**src/rtl/counter_bcd_mod.sv**
```systemverilog
// N-digit BCD modulo counter with chainable carry/borrow, direction control,
// preset load and seven-segment outputs. Optional HOUR12_EN adds 12-hour display form.

module seven_segment (
   input  logic [3:0] bcd,
   output logic [6:0] seg
);
   // seg = {g,f,e,d,c,b,a}, active high; non-BCD codes blank the digit
   always_comb begin
      seg = 7'h00;
      case (bcd)
         4'd0: seg = 7'h3F;
         4'd1: seg = 7'h06;
         4'd2: seg = 7'h5B;
         4'd3: seg = 7'h4F;
         4'd4: seg = 7'h66;
         4'd5: seg = 7'h6D;
         4'd6: seg = 7'h7D;
         4'd7: seg = 7'h07;
         4'd8: seg = 7'h7F;
         4'd9: seg = 7'h6F;
         default: seg = 7'h00;
      endcase
   end
endmodule

module counter_bcd_mod #(
   parameter int DIGITS  = 2,
   parameter int MODULUS = 24
) (
   input  logic                  clk,
   input  logic                  reset,
   input  logic                  carry_in,
   input  logic                  dir,
   input  logic                  load,
   input  logic [4*DIGITS-1:0]   load_val,
`ifdef HOUR12_EN
   input  logic                  mode12,
   output logic                  pm,
`endif
   output logic [4*DIGITS-1:0]   s,
   output logic [7*DIGITS-1:0]   q,
   output logic                  carry_out,
   output logic                  load_err
);
   localparam int W = 4 * DIGITS;

   function automatic logic [W-1:0] to_bcd(input int v);
      logic [W-1:0] r;
      int t;
      r = '0;
      t = v;
      for (int k = 0; k < DIGITS; k++) begin
         r[4*k +: 4] = 4'(t % 10);
         t = t / 10;
      end
      return r;
   endfunction

   localparam logic [W-1:0] MAX_BCD = to_bcd(MODULUS - 1);

   logic [W-1:0] cnt;
   logic [W-1:0] cnt_up;
   logic [W-1:0] cnt_dn;
   logic         up_c;
   logic         dn_b;
   logic         digits_ok;
   logic [15:0]  ld_dec;
   logic         load_ok;
   logic         at_max;
   logic         at_zero;

   // Ripple BCD increment/decrement; terminal wrap is applied in the register
   always_comb begin
      cnt_up = cnt;
      cnt_dn = cnt;
      up_c   = 1'b1;
      dn_b   = 1'b1;
      for (int k = 0; k < DIGITS; k++) begin
         if (up_c) begin
            if (cnt[4*k +: 4] == 4'd9) begin
               cnt_up[4*k +: 4] = 4'd0;
            end else begin
               cnt_up[4*k +: 4] = cnt[4*k +: 4] + 4'd1;
               up_c = 1'b0;
            end
         end
         if (dn_b) begin
            if (cnt[4*k +: 4] == 4'd0) begin
               cnt_dn[4*k +: 4] = 4'd9;
            end else begin
               cnt_dn[4*k +: 4] = cnt[4*k +: 4] - 4'd1;
               dn_b = 1'b0;
            end
         end
      end
   end

   always_comb begin
      digits_ok = 1'b1;
      ld_dec    = 16'd0;
      for (int k = DIGITS - 1; k >= 0; k--) begin
         if (load_val[4*k +: 4] > 4'd9) digits_ok = 1'b0;
         ld_dec = 16'(ld_dec * 16'd10) + {12'd0, load_val[4*k +: 4]};
      end
      load_ok = digits_ok && (ld_dec < 16'(MODULUS));
   end

   assign at_max    = (cnt == MAX_BCD);
   assign at_zero   = (cnt == '0);
   assign carry_out = carry_in & ~load & ((dir & at_max) | (~dir & at_zero));

   always_ff @(posedge clk or negedge reset) begin
      if (!reset) begin
         cnt      <= '0;
         load_err <= 1'b0;
      end else begin
         load_err <= load & ~load_ok;
         if (load) begin
            if (load_ok) cnt <= load_val;
         end else if (carry_in) begin
            if (dir) cnt <= at_max  ? '0      : cnt_up;
            else     cnt <= at_zero ? MAX_BCD : cnt_dn;
         end
      end
   end

`ifdef HOUR12_EN
   logic [15:0] cnt_dec;
   logic [15:0] hr12;
   logic [15:0] wide;

   always_comb begin
      cnt_dec = 16'd0;
      for (int k = DIGITS - 1; k >= 0; k--) begin
         cnt_dec = 16'(cnt_dec * 16'd10) + {12'd0, cnt[4*k +: 4]};
      end
   end

   // Only the display is remapped; counting and load stay in 24-hour terms
   always_comb begin
      wide = 16'd0;
      wide[W-1:0] = cnt;
      hr12 = cnt_dec - 16'd12;
      if (MODULUS == 24 && mode12) begin
         if (cnt_dec == 16'd0)
            wide[7:0] = 8'h12;
         else if (cnt_dec >= 16'd13)
            wide[7:0] = (hr12 >= 16'd10) ? {4'd1, 4'(hr12 - 16'd10)} : {4'd0, hr12[3:0]};
      end
      s = wide[W-1:0];
   end

   assign pm = (cnt_dec >= 16'd12);
`else
   assign s = cnt;
`endif

   for (genvar k = 0; k < DIGITS; k++) begin : g_seg
      seven_segment u_seg (
         .bcd (s[4*k +: 4]),
         .seg (q[7*k +: 7])
      );
   end
endmodule

```
**config.mk**
```make
export PLATFORM = asap7
export DESIGN_NAME = counter_bcd_mod
export DESIGN_NICKNAME = d
export VERILOG_FILES = /design/src/rtl/counter_bcd_mod.sv
export SDC_FILE = /design/constraint.sdc
export NUM_CORES = 1
export LEC_CHECK = 0
export BUFFER_PORTS_ARGS = -buffer_cell BUFx2_ASAP7_75t_R
export CORE_UTILIZATION = 40
export CORNER = TC
export CTS_CLUSTER_DIAMETER = 10
export DETAILED_ROUTE_END_ITERATION = 10
export PLACE_DENSITY_LB_ADDON = 0.1
export SLEW_MARGIN = 20
export SYNTH_ARGS = -nofsm -noshare
export SYNTH_HDL_FRONTEND = slang
export SYNTH_SLANG_ARGS = --single-unit
```
**constraint.sdc**
```tcl
# times in ps, capacitances in fF
create_clock -name clk -period 260 [get_ports clk]
set_input_delay 52 -clock clk [delete_from_list [all_inputs] [get_ports clk]]
set_output_delay 52 -clock clk [all_outputs]
set_load 5 [all_outputs]
```
Word-level counts from Yosys, hierarchy flattened
Memory sizes are Yosys's and may differ from the RTL's.
Index checks and enable logic that the tools add are counted.
{"block": "classes", "add_sub_neg": 5, "n_mux": 16, "n_bitwise": 9, "n_lt_le_gt_ge": 3, "n_mul": 1, "n_reduce_logical": 8, "n_eq_ne": 5}
{"op": "two-way mux 8 bit", "n": 6}
{"op": "two-way mux 4 bit", "n": 6}
{"op": "adder 8 x 4 -> 9 bit", "n": 1}
{"op": "< comparator 9 x 5 -> 1 bit, second input constant", "n": 1}
{"op": "adder 4 x 1 -> 4 bit, second input constant", "n": 2}
{"op": "== test 4 bit, second input constant", "n": 2}
{"op": "== test 8 x 6 -> 1 bit, second input constant", "n": 1}
{"op": "> comparator 4 bit, second input constant", "n": 2}
{"op": "zero test 4 bit", "n": 2}
{"op": "zero test 8 bit", "n": 1}
{"op": "subtractor 4 x 1 -> 4 bit, second input constant", "n": 2}
{"op": "multiplier 4 x 3 -> 7 bit, second input constant", "n": 1}
{"op": "bitwise AND 1 bit", "n": 5}
{"op": "two-way mux 1 bit", "n": 4}
{"op": "!= test 4 x 1 -> 1 bit, second input constant", "n": 1}
{"op": "AND reduction 4 bit", "n": 1}
{"op": "nonzero test 4 bit", "n": 1}
{"op": "inverter 1 bit", "n": 3}
{"op": "!= test 2 x 1 -> 1 bit, second input constant", "n": 1}
{"op": "AND reduction 2 bit", "n": 1}
{"op": "nonzero test 2 bit", "n": 1}
{"op": "logical AND 1 bit", "n": 1}
{"op": "bitwise OR 1 bit", "n": 1}
{"block": "word_totals", "output_inout_bits": 24, "romBits": 224, "inputBits": 13, "n_memories": 2, "reg_bits": 9}
{"name": "(name not given)", "depth": 16, "word_bits": 7, "read_ports": 1, "rd_clocked_by_memory_dff": 0, "wr": 0, "line_no": "11", "text": "case (bcd)"}
{"name": "(name not given)", "depth": 16, "word_bits": 7, "read_ports": 1, "rd_clocked_by_memory_dff": 0, "wr": 0, "line_no": "11"}

Depth between registers and ports, before layout
Gate-level depths: netlist (run 1).
{"block": "logic_depth", "depth_word": 7, "mapped_depth": 7, "ltp_nobuf": 5}

Modules after synthesis
Synthesis (run 1) repeated with hierarchy kept, for this count alone.
{"block": "unflattened", "cells_unflattened": 166, "hier_area_um2": 18.692}
{"mod": "counter_bcd_mod", "area_per_inst_um2": 13.880, "instances": 1, "cells_per_inst": 118}
{"mod": "seven_segment at g_seg[0].u_seg", "area_per_inst_um2": 2.493, "instances": 1, "cells_per_inst": 25}
{"mod": "seven_segment at g_seg[1].u_seg", "area_per_inst_um2": 2.318, "instances": 1, "cells_per_inst": 23}

Worst setup path after synthesis (run 1)
OpenSTA, ideal clock, no wires.
{"block": "synth_timing", "path_type": "flip-flop to output port", "start": "register cnt[0], in the netlist s[0]", "end": "output port carry_out", "required_time_ps": 208.0, "t_arrival_ps": 218.2, "path_stages_with_launch": 6, "setup_slack_ps": -10.2, "cell_sequence": "DFFASRHQNx1 > BUFx6f > OR2x2 > OR5x1 > AO21x1 > NOR2x1"}
{"block": "synth_via", "elab_chain_cells": 4}
{"element": "start, declared", "line_no": "62", "text": "logic [W-1:0] cnt;"}
{"element": "start signal, assigned", "line_no": "120", "text": "if (load_ok) cnt <= load_val;"}
{"element": "start signal, assigned", "line_no": "122", "text": "if (dir) cnt <= at_max ? '0 : cnt_up;"}
{"element": "start signal, assigned", "line_no": "123", "text": "else cnt <= at_zero ? MAX_BCD : cnt_dn;"}
{"element": "== test 8 x 6 -> 1 bit / zero test 8 bit (equally long branches)", "line_no": "109, 110"}
{"element": "bitwise AND 1 bit", "line_no": "111", "text": "assign carry_out = carry_in & ~load & ((dir & at_max) | (~dir & at_zero));"}
{"element": "bitwise OR 1 bit *", "line_no": "111"}
{"element": "bitwise AND 1 bit *", "line_no": "111"}
{"element": "end, declared", "line_no": "43", "text": "output logic carry_out,"}
Mark *: on every way between the ends. The rest lies on a longest branch, timed or not.

Worst setup path after layout (run 1)
{"block": "layout_timing", "start": "register cnt[1], in the netlist s[1]", "end": "output port q[3]"}
{"block": "layout_via", "elab_chain_cells": 1}
{"element": "memory read (16 x 7 bit)"}
{"element": "end, declared", "line_no": "42", "text": "output logic [7*DIGITS-1:0] q,"}
Every way passes these cells.

==> results of run 1 <==
==> worst paths after layout <==
kind                              from  endpoint  slack, ps  cells after the start
setup / recovery                  s[1]      q[3]        -45                      6
hold / removal                   reset      s[4]          8                      1
setup reg to reg                  s[0]      s[5]        -16                      7
hold reg to reg                   s[7]      s[7]         87                      2
max in group asynchronous        reset  load_err        236                      1
min in group clk           load_val[4]      s[4]         49                      4
==> routing by layer <==
layer | GRT usage | wire, um | up-vias
M4 | 0.02130 | 50 | 20
M7 | 0 | 0 | -
M1 | - | - | 772
M6 | 0 | 0 | 0
M3 | 0.1588 | 254 | 123
M5 | 0.01897 | 12 | 0
M2 | 0.1819 | 201 | 1089
==> state kept, by name, summed over array words and instances (netlist names) <==
name,flops
s,8
load_err,1
==> layout by cell type (no fill, tap or decap), drive strengths merged, types with 2 or more instances in the layout <==
cell       netlist  layout
BUF             18      99
AO21            23      23
OA21            21      21
INV             15      15
NAND2           13      13
AND2            10      10
OA211            9       9
OR2              9       9
DFFASRHQN        9       9
TIEHI            1       9
OR3              8       8
NOR2             6       6
AOI21            5       5
OAI21            3       3
AND3             3       3
AO32             3       3
AO22             2       2
OR4              2       2
AND4             2       2
==> timing repair <==
action / in CTS / in global routing
resized for setup: 44 / 25
setup endpoints to repair: 24 / 26
setup buffers: 9 / 5
hold buffers: 0 / 0
pin swaps: 15 / 6
cloned: 1 / 1
==> layout make-up <==
| cell class | instances | area [um^2] |
|---|---|---|
| Clock buffer | 4 | 0.2916 |
| Fill cell | 274 | 16.33 |
| Inverter | 15 | 0.8311 |
| Multi-Input combinational cell | 129 | 13.33 |
| Sequential cell | 9 | 3.412 |
| Tap cell | 50 | 1.458 |
| Tie cell | 9 | 0.3937 |
| Timing Repair Buffer | 95 | 9.885 |
==> report_power, final <==
group	switching, mW	total, mW	internal [mW]	leakage (nW)
logic	0.285	0.611	0.326	25.8
clock network	0.0148	0.0303	0.0156	0.273
registers	0.0156	0.0721	0.0565	1.64
total	0.316	0.714	0.398	27.8
==> logic make-up (layout without fill, tap and decap cells) <==
kind of cell | count (synthesis) | count (layout) | share of synthesized area
compound gates | 73 | 73 | 0.4227
xor+xnor | 2 | 2 | 0.01709
buf+inv | 33 | 114 | 0.1166
flops | 9 | 9 | 0.1818
other cells | 1 | 9 | 0.002331
simple gates | 54 | 54 | 0.2595
==> cells in the mapped netlist <==
| cell | number | area, um^2 |
|---|---|---|
| OA21x2_ASAP7_75t_R | 21 | 2.143 |
| OR2x2_ASAP7_75t_R | 9 | 0.7873 |
| BUFx6f_ASAP7_75t_R | 2 | 0.2916 |
| OR3x1_ASAP7_75t_R | 8 | 0.6998 |
| INVx1_ASAP7_75t_R | 13 | 0.5686 |
| NOR2x1_ASAP7_75t_R | 5 | 0.4374 |
| AND3x1_ASAP7_75t_R | 3 | 0.2624 |
| AND4x1_ASAP7_75t_R | 2 | 0.2041 |
| OR5x1_ASAP7_75t_R | 1 | 0.1166 |
| AO22x1_ASAP7_75t_R | 2 | 0.2624 |
| AO21x1_ASAP7_75t_R | 23 | 2.012 |
| AOI21x1_ASAP7_75t_R | 5 | 0.5832 |
| TIEHIx1_ASAP7_75t_R | 1 | 0.04374 |
| AOI211x1_ASAP7_75t_R | 1 | 0.1750 |
| NOR2x2_ASAP7_75t_R | 1 | 0.1458 |
| AO32x1_ASAP7_75t_R | 2 | 0.2333 |
| AND2x2_ASAP7_75t_R | 10 | 0.8748 |
| DFFASRHQNx1_ASAP7_75t_R | 9 | 3.412 |
| XOR2x2_ASAP7_75t_R | 1 | 0.1604 |
| NAND2x1_ASAP7_75t_R | 13 | 1.137 |
| AOI22x1_ASAP7_75t_R | 1 | 0.1458 |
| AO32x2_ASAP7_75t_R | 1 | 0.1312 |
| BUFx2_ASAP7_75t_R | 13 | 0.9477 |
| OAI21x1_ASAP7_75t_R | 3 | 0.3499 |
| OR4x1_ASAP7_75t_R | 2 | 0.2041 |
| BUFx3_ASAP7_75t_R | 3 | 0.2624 |
| OA211x2_ASAP7_75t_R | 9 | 1.050 |
| XNOR2x2_ASAP7_75t_R | 1 | 0.1604 |
| OA22x2_ASAP7_75t_R | 1 | 0.1458 |
| INVx2_ASAP7_75t_R | 2 | 0.1166 |
| AO31x2_ASAP7_75t_R | 1 | 0.2333 |
| AO221x1_ASAP7_75t_R | 1 | 0.1458 |
| OAI22x1_ASAP7_75t_R | 1 | 0.1458 |
| OA222x2_ASAP7_75t_R | 1 | 0.1750 |
==> metrics by stage <==
stage / cell area, um^2 / power [mW]
2_1_floorplan: 19.32 / 0.4427
5_1_grt: 29.60 / 0.7351
4_1_cts: 28.21 / 0.6687
3_5_place_dp: 25.79 / 0.5670
3_3_place_gp: 25.79 / 0.5625
6_report: 29.60 / 0.7135
==> critical path: stages, from the launching register on <==
cell                     delay, ps
DFFASRHQNx1_ASAP7_75t_R         64
BUFx3_ASAP7_75t_R               29
BUFx6f_ASAP7_75t_R              21
OR2x2_ASAP7_75t_R               22
AO21x1_ASAP7_75t_R              20
OA211x2_ASAP7_75t_R             37
BUFx6f_ASAP7_75t_R              21
==> results, run 1 <==
- The flow ran to the end, but the final reports show violations.
- The final reports fail on negative setup slack.
- From bottom edge to top edge, the die measures 8.849 um.
- For this configuration, the core starts out at a cell density of 0.4086.
- For this run, the share of the core covered by cells in the final layout is 0.6444.
- The wire-length estimate of the detail-placed layout is 383.1 um.
- In this run the standard cell core region covers 45.93 um^2.
- Setup repair after global routing could not meet its margin everywhere.
- The total power density per cell area is 24110 mW/mm^2.
- Subtracting the final worst setup slack from the clock period gives 305.5 ps.
- For this run, the number of Yosys warnings is 1.
- The worst-case IR drop observed on VDD is 3600 uV.
- Synthesis inferred 9 register bits.
- The area growth from synthesis to layout is 57.74%.
- After clock tree synthesis, the clock-pin slew on the worst setup and hold paths is 19 ps.
- For this run the aggregate overflow at the end of global routing stands at 0.
- For the worst setup path, the data required time is 208 ps.
- In the final timing run, aggregate negative setup slack is -610.6 ps.
- The floorplan step defined a die boundary enclosing 78.30 um^2.
- CTS saw 9 sinks.
- The cell count after synthesis came out at 172.
- The worst hold path belongs to the class input pin to asynchronous set/reset pin.
- Max-cap violations in this run came to 0.
- The first-pass GRT wire length is 811 um.
- The final-report max-slew violation count is 0.
- The share of post-route cells with drive strength above 1 is 0.6322.
- Entering global routing, the biggest net connects 16 pins.
- The post-route clock skew is 2.098 ps.
- The kind of launch point of the worst setup path is a register.
- The aggregate global-route resource usage is 0.07912.
- The total clock buffers created by CTS is 3.
- Summed over all cells, the static leakage comes to 27.75 nW.
- The weighted congestion reported at the end of routability-driven placement is 0.5264.
- The worst setup path is captured at an output port.
- The root buffer cell chosen for the clock tree is BUFx2_ASAP7_75t_R.
- The number of global-route vias before repair is 1807.
- The count of distinct cell types in the synthesized netlist is 34.
- The final-report setup violation count is 21.
- The detailed-router iteration count before antenna repair is 2.
- The post-route non-filler standard cell count is 311.
- The number of design rule violations left after detail routing is 0.
- The aggregate routed wire length is 519 um.
- The portion of the post-synthesis area used by sequential elements is 0.1818.
- The number of nets in the layout is 275.
- The highest achievable clock rate is 3273 MHz.
- After detailed routing, the number of vias per cell comes to 6.444.
- In this run the tightest slew margin relative to its limit is 0.7318.
- Including well taps, the total number of placed cells is 291.
- The count of routing violations after the opening detailed-route iteration is 56.
- After detailed routing, the average wire length per cell comes to 1.669 um.
- The number of placed I/O pins is 37.
- In this run the remaining antenna-violating nets after routing total 0.
- The number of I/O port buffers is 36.
- The slack of the critical path is -45.49 ps.
- Dividing the final minimum period by the clock period gives 1.175.
- The via count is 2004.
- For the worst-skew pair, the clock arrives at the later sink with an insertion delay of 39 ps.
- The tightest hold path in the finished design has a slack of 8.246 ps.
- TritonCTS built the clock tree.
- The critical path in this run is classified as register to output port.
- The post-synthesis cell area is 18.76 um^2.
- The number of hold violations in the final report came to 0.
- The die span in x is 8.849 um.
- After floorplanning, the core was divided into 25 placement rows.
- The repair_antennas step left the layout with diodes totalling 0.
- Data on the critical path arrives at its endpoint at 253 ps.
- At the pin with the least slew margin, the transition time is 85.82 ps.
- The pre-CTS setup slack is -13.60 ps.
- The number of levels in the clock H-tree is 1.
- In this run the worst path has a maximum fanout of 5.
- The longest clock path from root to sink contains 2 buffers.
- The per-instance average area after synthesis is 0.1091 um^2.
No activity file was read; power rests on OpenSTA's default activity.
==> run 2: changes to the inputs <==
Settings changed: CORE_UTILIZATION 40 to 25, MAX_ROUTING_LAYER from default to M5.
==> run 2 against run 1 <==
Fmax down 1.3%. First-iteration DRC count is 7.1% higher. Largest power group unchanged. Hold slack got worse by 1.7 ps. Combinational power up 16%. Highest routed layer unchanged. Utilization shrank 19 points. The run still ends with negative setup slack unresolved.
==> results, run 2 (synthesized netlist as in run 1, its figures left out) <==
- The flow ran to the end, but the final reports show violations.
- The final reports fail on negative setup slack.
- The routed via count divided by cell count is 5.970 (-7.3%).
- The die footprint was 113.7 um^2 (+45%).
- The number of global-route vias before repair was 1844 (+2.0%).
- The core utilization of the finished layout was 0.4540 (-0.1904).
- The setup path with the least slack is of type register to output port.
- The area growth from synthesis to layout is 73.90%.
- The time the worst path needs with I/O delays and setup is 309.4 ps (+3.889 ps).
- The final-report max-slew violation count is 0 (unchanged).
- The switching part of the total was 0.4195 (-0.02273).
- Setup repair after global routing could not meet its margin everywhere.
- The tightest hold margin is 6.566 ps (-1.680 ps).
- The placeable core area is 71.86 um^2 (+56%).
- The peak supply drop is 4569 uV (+27%).
- The library cell used most frequently in the layout, excluding fill and tap cells, is BUFx3_ASAP7_75t_R.
- In the layout the commonest cells are BUFx3_ASAP7_75t_R, BUFx6f_ASAP7_75t_R, AO21x1_ASAP7_75t_R, BUFx2_ASAP7_75t_R, OA21x2_ASAP7_75t_R.
- The insertion delay of the later-clocked pin in the worst-skew pair is 40 ps (about the same).
- The tree is rooted in a BUFx2_ASAP7_75t_R.
- The number of max-cap violations is 0 (unchanged).
- The first-pass GRT wire length is 874 um (+7.8%).
- The height of the die is 10.66 um (+20%).
- The clock transition at the register clock pins on the worst setup and hold paths after CTS is 20 ps (about the same).
- The actual transition at the worst max-transition pin is 55.90 ps (-29.93 ps).
- The aggregate routed wire length is 582 um (+12%).
- The via count is 2012 (+0.40%).
- The fraction of power consumed by the clock network is 0.039 (-0.003).
- The number of placed I/O pins came to 37 (unchanged).
- The final-report setup violation count is 22 (+4.8%).
- The static leakage came to 32.35 nW (+17%).
- The total power of the final layout is 810.7 uW (+14%).
- The summed negative setup slack over all endpoints came to -627.4 ps (-16.76 ps).
- The total global routing overflow came to 0 (unchanged).
- TritonCTS built the clock tree.
- The pre-CTS setup slack was -10.65 ps (+2.953 ps).
- The initial core utilization was 0.2611 (-0.1475).
- The net switching power figure came to 340.1 uW (+7.8%).
- The number of routed nets with antenna violations is 0 (unchanged).
- The total clock buffers created by CTS is 3 (unchanged).
- The critical path goes through NAND2x1 > BUFx3 > OR2x2 > AO21x1 > OA211x2 > BUFx6f.
- The count of routing violations after the opening detailed-route iteration is 60 (+7.1%).
- The number of levels in the clock H-tree was 1 (unchanged).
- The weighted congestion reported at the end of routability-driven placement is 0.5912 (+12%).
- The number of antenna cells inserted is 0 (unchanged).
- The post-route clock skew came to 2.146 ps (+0.04726 ps).
- The peak fanout along the critical path was 3 (-2).
- The slack of the critical path is -49.38 ps (-3.889 ps).
- The aggregate global-route resource usage came to 0.07837 (-0.0007499).
- The number of flip-flops under the largest register name is 8 (unchanged).
- The delay of the slowest cell on the worst path was 74 ps (+10 ps).
- The internal cell power is 470.6 uW (+18%).
- The portion of total power attributed to sequential cells is 0.088 (-0.013).
- The highest achievable clock rate is 3232 MHz (-1.3%).
- The share of post-route cells with drive strength above 1 came to 0.6655 (+0.03327).
- The total half-perimeter wirelength after legalization and detailed placement was 420.7 um (+9.8%).
- The number of nets in the layout is 289 (+5.1%).
- The slowest cell on the critical path is DFFASRHQNx1_ASAP7_75t_R.
- The total power density per cell area is 24850 mW/mm^2 (+3.1%).
- In this design, the largest share of critical-path delay is due to flip-flops.
- The number of rows created at floorplan is 31 (+24%).
- The arrival time at the worst endpoint is 257 ps (+4 ps).
- The worst path buffer plus inverter count is 2 (-1).
- The pin count of the biggest net entering global routing is 16 (unchanged).
- The kind of launch point of the worst setup path is a register.
- The number of I/O port buffers came to 36 (unchanged).
- The clock sink count is 9 (unchanged).
- In this run the worst hold path is classified as input pin to asynchronous set/reset pin.
- The detailed-router iteration count before antenna repair is 3 (+1).
- The number of design rule violations left after detail routing was 0 (unchanged).
- The maximum count of clock buffers along a single path came to 2 (unchanged).
- The combinational group share of total power is 0.873 (+0.017).
- The number of hold violations in the final report is 0 (unchanged).
- The worst slew margin relative to its limit came to 0.8253 (+0.09352).
- The required time at the endpoint of the critical path is 208 ps (about the same).
- The period utilization is 1.190 (+0.01496).
- The die span in x is 10.66 um (+20%).
- The average wire length per cell after detail routing is 1.727 um (+3.5%).
- The critical path endpoint category is an output port.
run 2: layout make-up:
class	count	area (um^2)
clock buffers	4	0.2916
fillers	397	39.23
inverters	15	0.9185
multi-input cells	129	13.62
flip-flops and latches	9	3.412
well taps	62	1.808
tie cells	9	0.3937
repair buffers	109	12.19
run 2: routing by layer:
metal  global-route usage  wire (um)  up-vias  share of wire
M1                      -          -      800              -
M2                 0.1567        259     1082           0.45
M3                 0.1075        259      101           0.45
M4                0.01226         43       29          0.074
M5                0.01725         19        0          0.033
M6                      -          0        0              0
M7                      -          0        -              0
run 2: per-stage QoR:
stage | cells | area, um^2
detailed placement | 306 | 26.40
global placement | 306 | 26.40
finish | 337 | 32.63
floorplan | 180 | 19.32
CTS | 322 | 29.45
global route | 337 | 32.63
run 2: final timing paths:
path                         to  depth (start not counted)         from  slack [ps]
min in group clk           s[4]                          3  load_val[4]          35
setup reg to reg           s[4]                          6         s[0]         -19
setup / recovery           q[3]                          6         s[2]         -49
max in group asynchronous  s[0]                          1        reset         238
hold / removal             s[7]                          1        reset           7
hold reg to reg            s[6]                          4         s[6]         113
run 2: power by group through the flow:
stage                     Sequential (mW)  Combinational [mW]  Clock (mW)
final                              0.0716               0.708      0.0314
after global routing               0.0721               0.732      0.0330
after CTS                          0.0701               0.594      0.0314
after detailed placement           0.0708               0.508           0
after floorplan                    0.0641               0.379           0
after global placement             0.0714               0.512           0
run 2: repair_timing:
action                     4_1_cts  5_1_grt
hold buffers                     0        0
setup endpoints to repair       25       27
setup buffers                   12       16
cloned                           1        1
pin swaps                       15       22
resized for setup               61       53
run 2: worst reg2reg max path: cells and delay by family (launching register included):
| kind | cells | stage delay [ps] |
|---|---|---|
| AO/OA/AOI/OAI | 3 | 85 |
| AND/OR/NAND/NOR | 2 | 76 |
| buffers and inverters | 1 | 23 |
| flip-flops | 1 | 78 |
==> run 3: changes to the inputs <==
Settings changed: ABC_AREA from default to 1.
==> run 3 against run 2 <==
The flow still finishes with violations (negative setup slack). Sequential power down 22%. Critical endpoint is now carry_out. Synthesized area up 9.9%. Die area up 8.0%. Non-clock buffer count down 4. Hold slack better by 2.1 ps. Final area up 0.76%. Combinational power down 27%. Final cell count up 5.0%. Clock-buffer cell count unchanged. First-iteration DRC count down 92%. Critical path depth up 2.
==> results, run 3 <==
- The insertion delay of the later-clocked pin in the worst-skew pair is 39 ps (about the same).
- Yosys instantiated no cell more often than NOR2x1_ASAP7_75t_R.
- The pin count of the biggest net entering global routing came to 10 (-6).
- The maximum count of clock buffers along a single path came to 2 (unchanged).
- The total power density per cell area is 18270 mW/mm^2 (-26%).
- Walking the worst path, the cells encountered are INVx4 > NAND2x2 > NOR2x2 > NAND2x2 > NAND2x2 > NAND2x2 > NOR2x2 > BUFx6f.
- The checks that failed: negative setup slack.
- The classification of the worst setup path is register to output port.
- The number of max-cap violations is 0 (unchanged).
- The worst path buffer plus inverter count is 2 (unchanged).
- The average wire length per cell after detail routing is 1.387 um (-20%).
- The number of instances in the synthesized netlist is 179 (+4.1%).
- The filler cell count is 449 (+13%).
- The number of I/O port buffers is 36 (unchanged).
- The number of flip-flops under the largest register name is 8 (unchanged).
- The root buffer cell is BUFx2_ASAP7_75t_R.
- The tightest hold margin is 8.712 ps (+2.146 ps).
- The final-report setup violation count is 18 (-18%).
- The required time at the endpoint of the critical path is 208 ps (about the same).
- The number of nets in the layout is 302 (+4.5%).
- The highest achievable clock rate is 3268 MHz (+1.1%).
- The post-route non-filler standard cell count is 354 (+5.0%).
- The warning count from the yosys run is 1 (unchanged).
- The count of distinct cell types in the synthesized netlist is 30 (-12%).
- The number of routed nets with antenna violations is 0 (unchanged).
- Setup repair after global routing could not meet its margin everywhere.
- The number of design rule violations left after detail routing came to 0 (unchanged).
- The arrival time at the worst endpoint came to 254 ps (-3 ps).
- The area growth from synthesis to layout is 59.48%.
- The final-report max-slew violation count was 0 (unchanged).
- The CTS tree is done.
- The core utilization of the finished layout is 0.4092 (-0.04486).
- The slowest cell on the critical path is DFFASRHQNx1_ASAP7_75t_R.
- The share of post-route cells with drive strength above 1 is 0.5938 (-0.07170).
- The synthesized design spends more area on one cell type than any other, namely DFFASRHQNx1_ASAP7_75t_R.
- The number of placed instances, taps included is 327 (+6.9%).
- The placeable core area is 80.35 um^2 (+12%).
- The wire length on M2 is 224 um (-14%).
- The global routing M4 resource utilization is 0.01018 (-0.002077).
- After synthesis, the cell types taking the most area are DFFASRHQNx1_ASAP7_75t_R, OAI21x1_ASAP7_75t_R, NOR2x1_ASAP7_75t_R.
- The static leakage is 28.90 nW (-11%).
- The number of placed I/O pins was 37 (unchanged).
- The number of rows created at floorplan is 33 (+6.5%).
- The aggregate routed wire length is 491 um (-16%).
- The time the worst path needs with I/O delays and setup is 306.0 ps (-3.417 ps).
- The worst hold path class is input pin to asynchronous set/reset pin.
- The detailed-router iteration count before antenna repair was 3 (unchanged).
- The post-route clock skew is 2.165 ps (+0.01893 ps).
- The flow ran to the end, but the final reports show violations.
- The total half-perimeter wirelength after legalization and detailed placement is 422.6 um (+0.45%).
- The die span in x is 11.08 um (+3.9%).
- The peak supply drop was 4012 uV (-12%).
- The length of routed M3 wiring was 235 um (-9.3%).
- The clock sink count is 9 (unchanged).
- The peak fanout along the critical path came to 4 (+1).
- The period utilization is 1.177 (-0.01314).
- The fraction of synthesis flops using an asynchronous set or reset pin is 1.000 (unchanged).
- The per-instance average area after synthesis is 0.1152 um^2 (+5.6%).
- The actual transition at the worst max-transition pin is 75.92 ps (+20.02 ps).
- The fraction of synthesized cell area taken by the top area cell type is 0.1655 (-0.01633).
- The number of hold buffers added after CTS is 0 (unchanged).
- The first-pass GRT wire length is 812 um (-7.1%).
- The number of levels in the clock H-tree is 1 (unchanged).
- After global routing, the most crowded layer is M2.
- The most frequent standard cell in the layout excluding fill and tap cells is BUFx3_ASAP7_75t_R.
- STA classifies the critical path startpoint as a register.
- The number of antenna cells inserted is 0 (unchanged).
- The weighted congestion reported at the end of routability-driven placement was 0.5477 (-7.4%).
- The clock transition at the register clock pins on the worst setup and hold paths after CTS is 18 ps (-2 ps).
- The routed via count divided by cell count is 5.130 (-14%).
- The commonest cells after synthesis are NOR2x1_ASAP7_75t_R, OAI21x1_ASAP7_75t_R, AO21x1_ASAP7_75t_R, AOI21x1_ASAP7_75t_R, INVx1_ASAP7_75t_R.
- The aggregate global-route resource usage came to 0.06606 (-0.01231).
- The die footprint is 122.8 um^2 (+8.0%).
- The fraction of M2 tracks used by global routing is 0.1221 (-0.03457).
- The routed length on M4 came to 16 um (-63%).
- Among cell families on the critical path, the largest total delay comes from simple AND/OR/NAND/NOR gates.
- The height of the die is 11.08 um (+3.9%).
- The total clock buffers created by CTS was 3 (unchanged).
- The most repeated library cell on the critical path is NAND2x2_ASAP7_75t_R.
- The portion of the post-synthesis area used by sequential elements came to 0.1655 (-0.01633).
- The via count is 1816 (-9.7%).
- The post-synthesis cell area is 20.62 um^2 (+9.9%).
- Among all flip-flop cells after synthesis, the most frequent one is DFFASRHQNx1_ASAP7_75t_R.
- The register bit count reported by yosys came to 9 (unchanged).
- The count of routing violations after the opening detailed-route iteration is 5 (-92%).
- The summed negative setup slack over all endpoints is -525.5 ps (+101.9 ps).
- The total global routing overflow came to 0 (unchanged).
- The initial core utilization came to 0.2566 (-0.004523).
- STA classifies the critical path endpoint as an output port.
- The number of global-route vias before repair is 1788 (-3.0%).
- The routing usage on M3 is 0.09814 (-0.009332).
- The number of hold violations in the final report is 0 (unchanged).
- In the layout the commonest cells are BUFx3_ASAP7_75t_R, OAI21x1_ASAP7_75t_R, BUFx2_ASAP7_75t_R.
- The slack of the critical path came to -45.97 ps (+3.417 ps).
- The delay of the slowest cell on the worst path is 80 ps (+7 ps).
- The worst slew margin relative to its limit was 0.7628 (-0.06257).
## run 3: cell count changes in the layout (fill, tap and decap cells not counted), sizes merged, moves of 9 or more
cell,change
OAI21,+19
INV,+11
OA211,-9
OA21,-19
NOR2,+22
AOI21,+9
## run 3: layer usage
metal / vias up / share of wire
M4: 23 / 0.033
M6: 0 / 0
M5: 0 / 0.031
M7: - / 0
M1: 779 / -
M2: 959 / 0.46
M3: 55 / 0.48
## run 3: path summary, 6_finish.rpt
| path | end | start | slack, ps | depth (start not counted) |
|---|---|---|---|---|
| min reg2reg | s[1] | s[1] | 91 | 3 |
| min | s[1] | reset | 9 | 1 |
| max | carry_out | s[0] | -46 | 8 |
| min in group clk | s[1] | load_val[1] | 37 | 3 |
| max reg2reg | s[6] | s[5] | -5 | 12 |
| max in group asynchronous | s[6] | reset | 235 | 1 |
## run 3: logic make-up after synthesis
group           count (synthesis)  share of synthesized area
flops                           9                     0.1655
simple gates                   68                     0.3260
xor+xnor                        5                    0.03890
compound gates                 62                     0.3253
other cells                     1                   0.002122
buf+inv                        34                     0.1421
## run 3: what timing repair did
| action | CTS | global route |
|---|---|---|
| pin swaps | 14 | 11 |
| resized for setup | 37 | 11 |
| setup buffers | 9 | 16 |
| setup endpoints to repair | 19 | 23 |
## run 3: worst reg2reg max path, stage by stage, from the launching register on
cell and delay [ps]:
DFFASRHQNx1_ASAP7_75t_R 61, BUFx6f_ASAP7_75t_R 28, INVx8_ASAP7_75t_R 10, NAND2x2_ASAP7_75t_R 11, NOR2x2_ASAP7_75t_R 14, BUFx3_ASAP7_75t_R 20
BUFx6f_ASAP7_75t_R 16, AOI21x1_ASAP7_75t_R 11, AOI21x1_ASAP7_75t_R 20, INVx3_ASAP7_75t_R 16, NOR2x2_ASAP7_75t_R 17, INVx4_ASAP7_75t_R 11
OAI21x1_ASAP7_75t_R 13
## run 3: cell type report
type	count	area, um^2	share of cell area
timing repair buffer	105	10.12	0.3078
tap	66	1.925	0.05854
multi-input combinational	135	15.00	0.4563
tie	9	0.3937	0.01197
clock buffer	4	0.2916	0.008869
sequential	9	3.412	0.1038
inverter	26	1.735	0.05277
## run 3: report_power, final
part           total [mW]  internal, mW  switching (mW)  leakage [nW]
registers          0.0562        0.0480         0.00817          1.57
logic               0.515         0.252           0.263          27.1
clock network      0.0298        0.0155          0.0142         0.273
total               0.601         0.316           0.285          28.9
## run 3: metrics by stage
step	setup WS (ps)	cell area (um^2)	total power, mW
2_1_floorplan	-2.871	21.21	0.3691
3_3_place_gp	-8.611	29.00	0.4905
3_5_place_dp	-11.34	29.00	0.4893
4_1_cts	-50.82	31.14	0.5698
5_1_grt	-60.48	32.88	0.6261
6_report	-45.97	32.88	0.6006
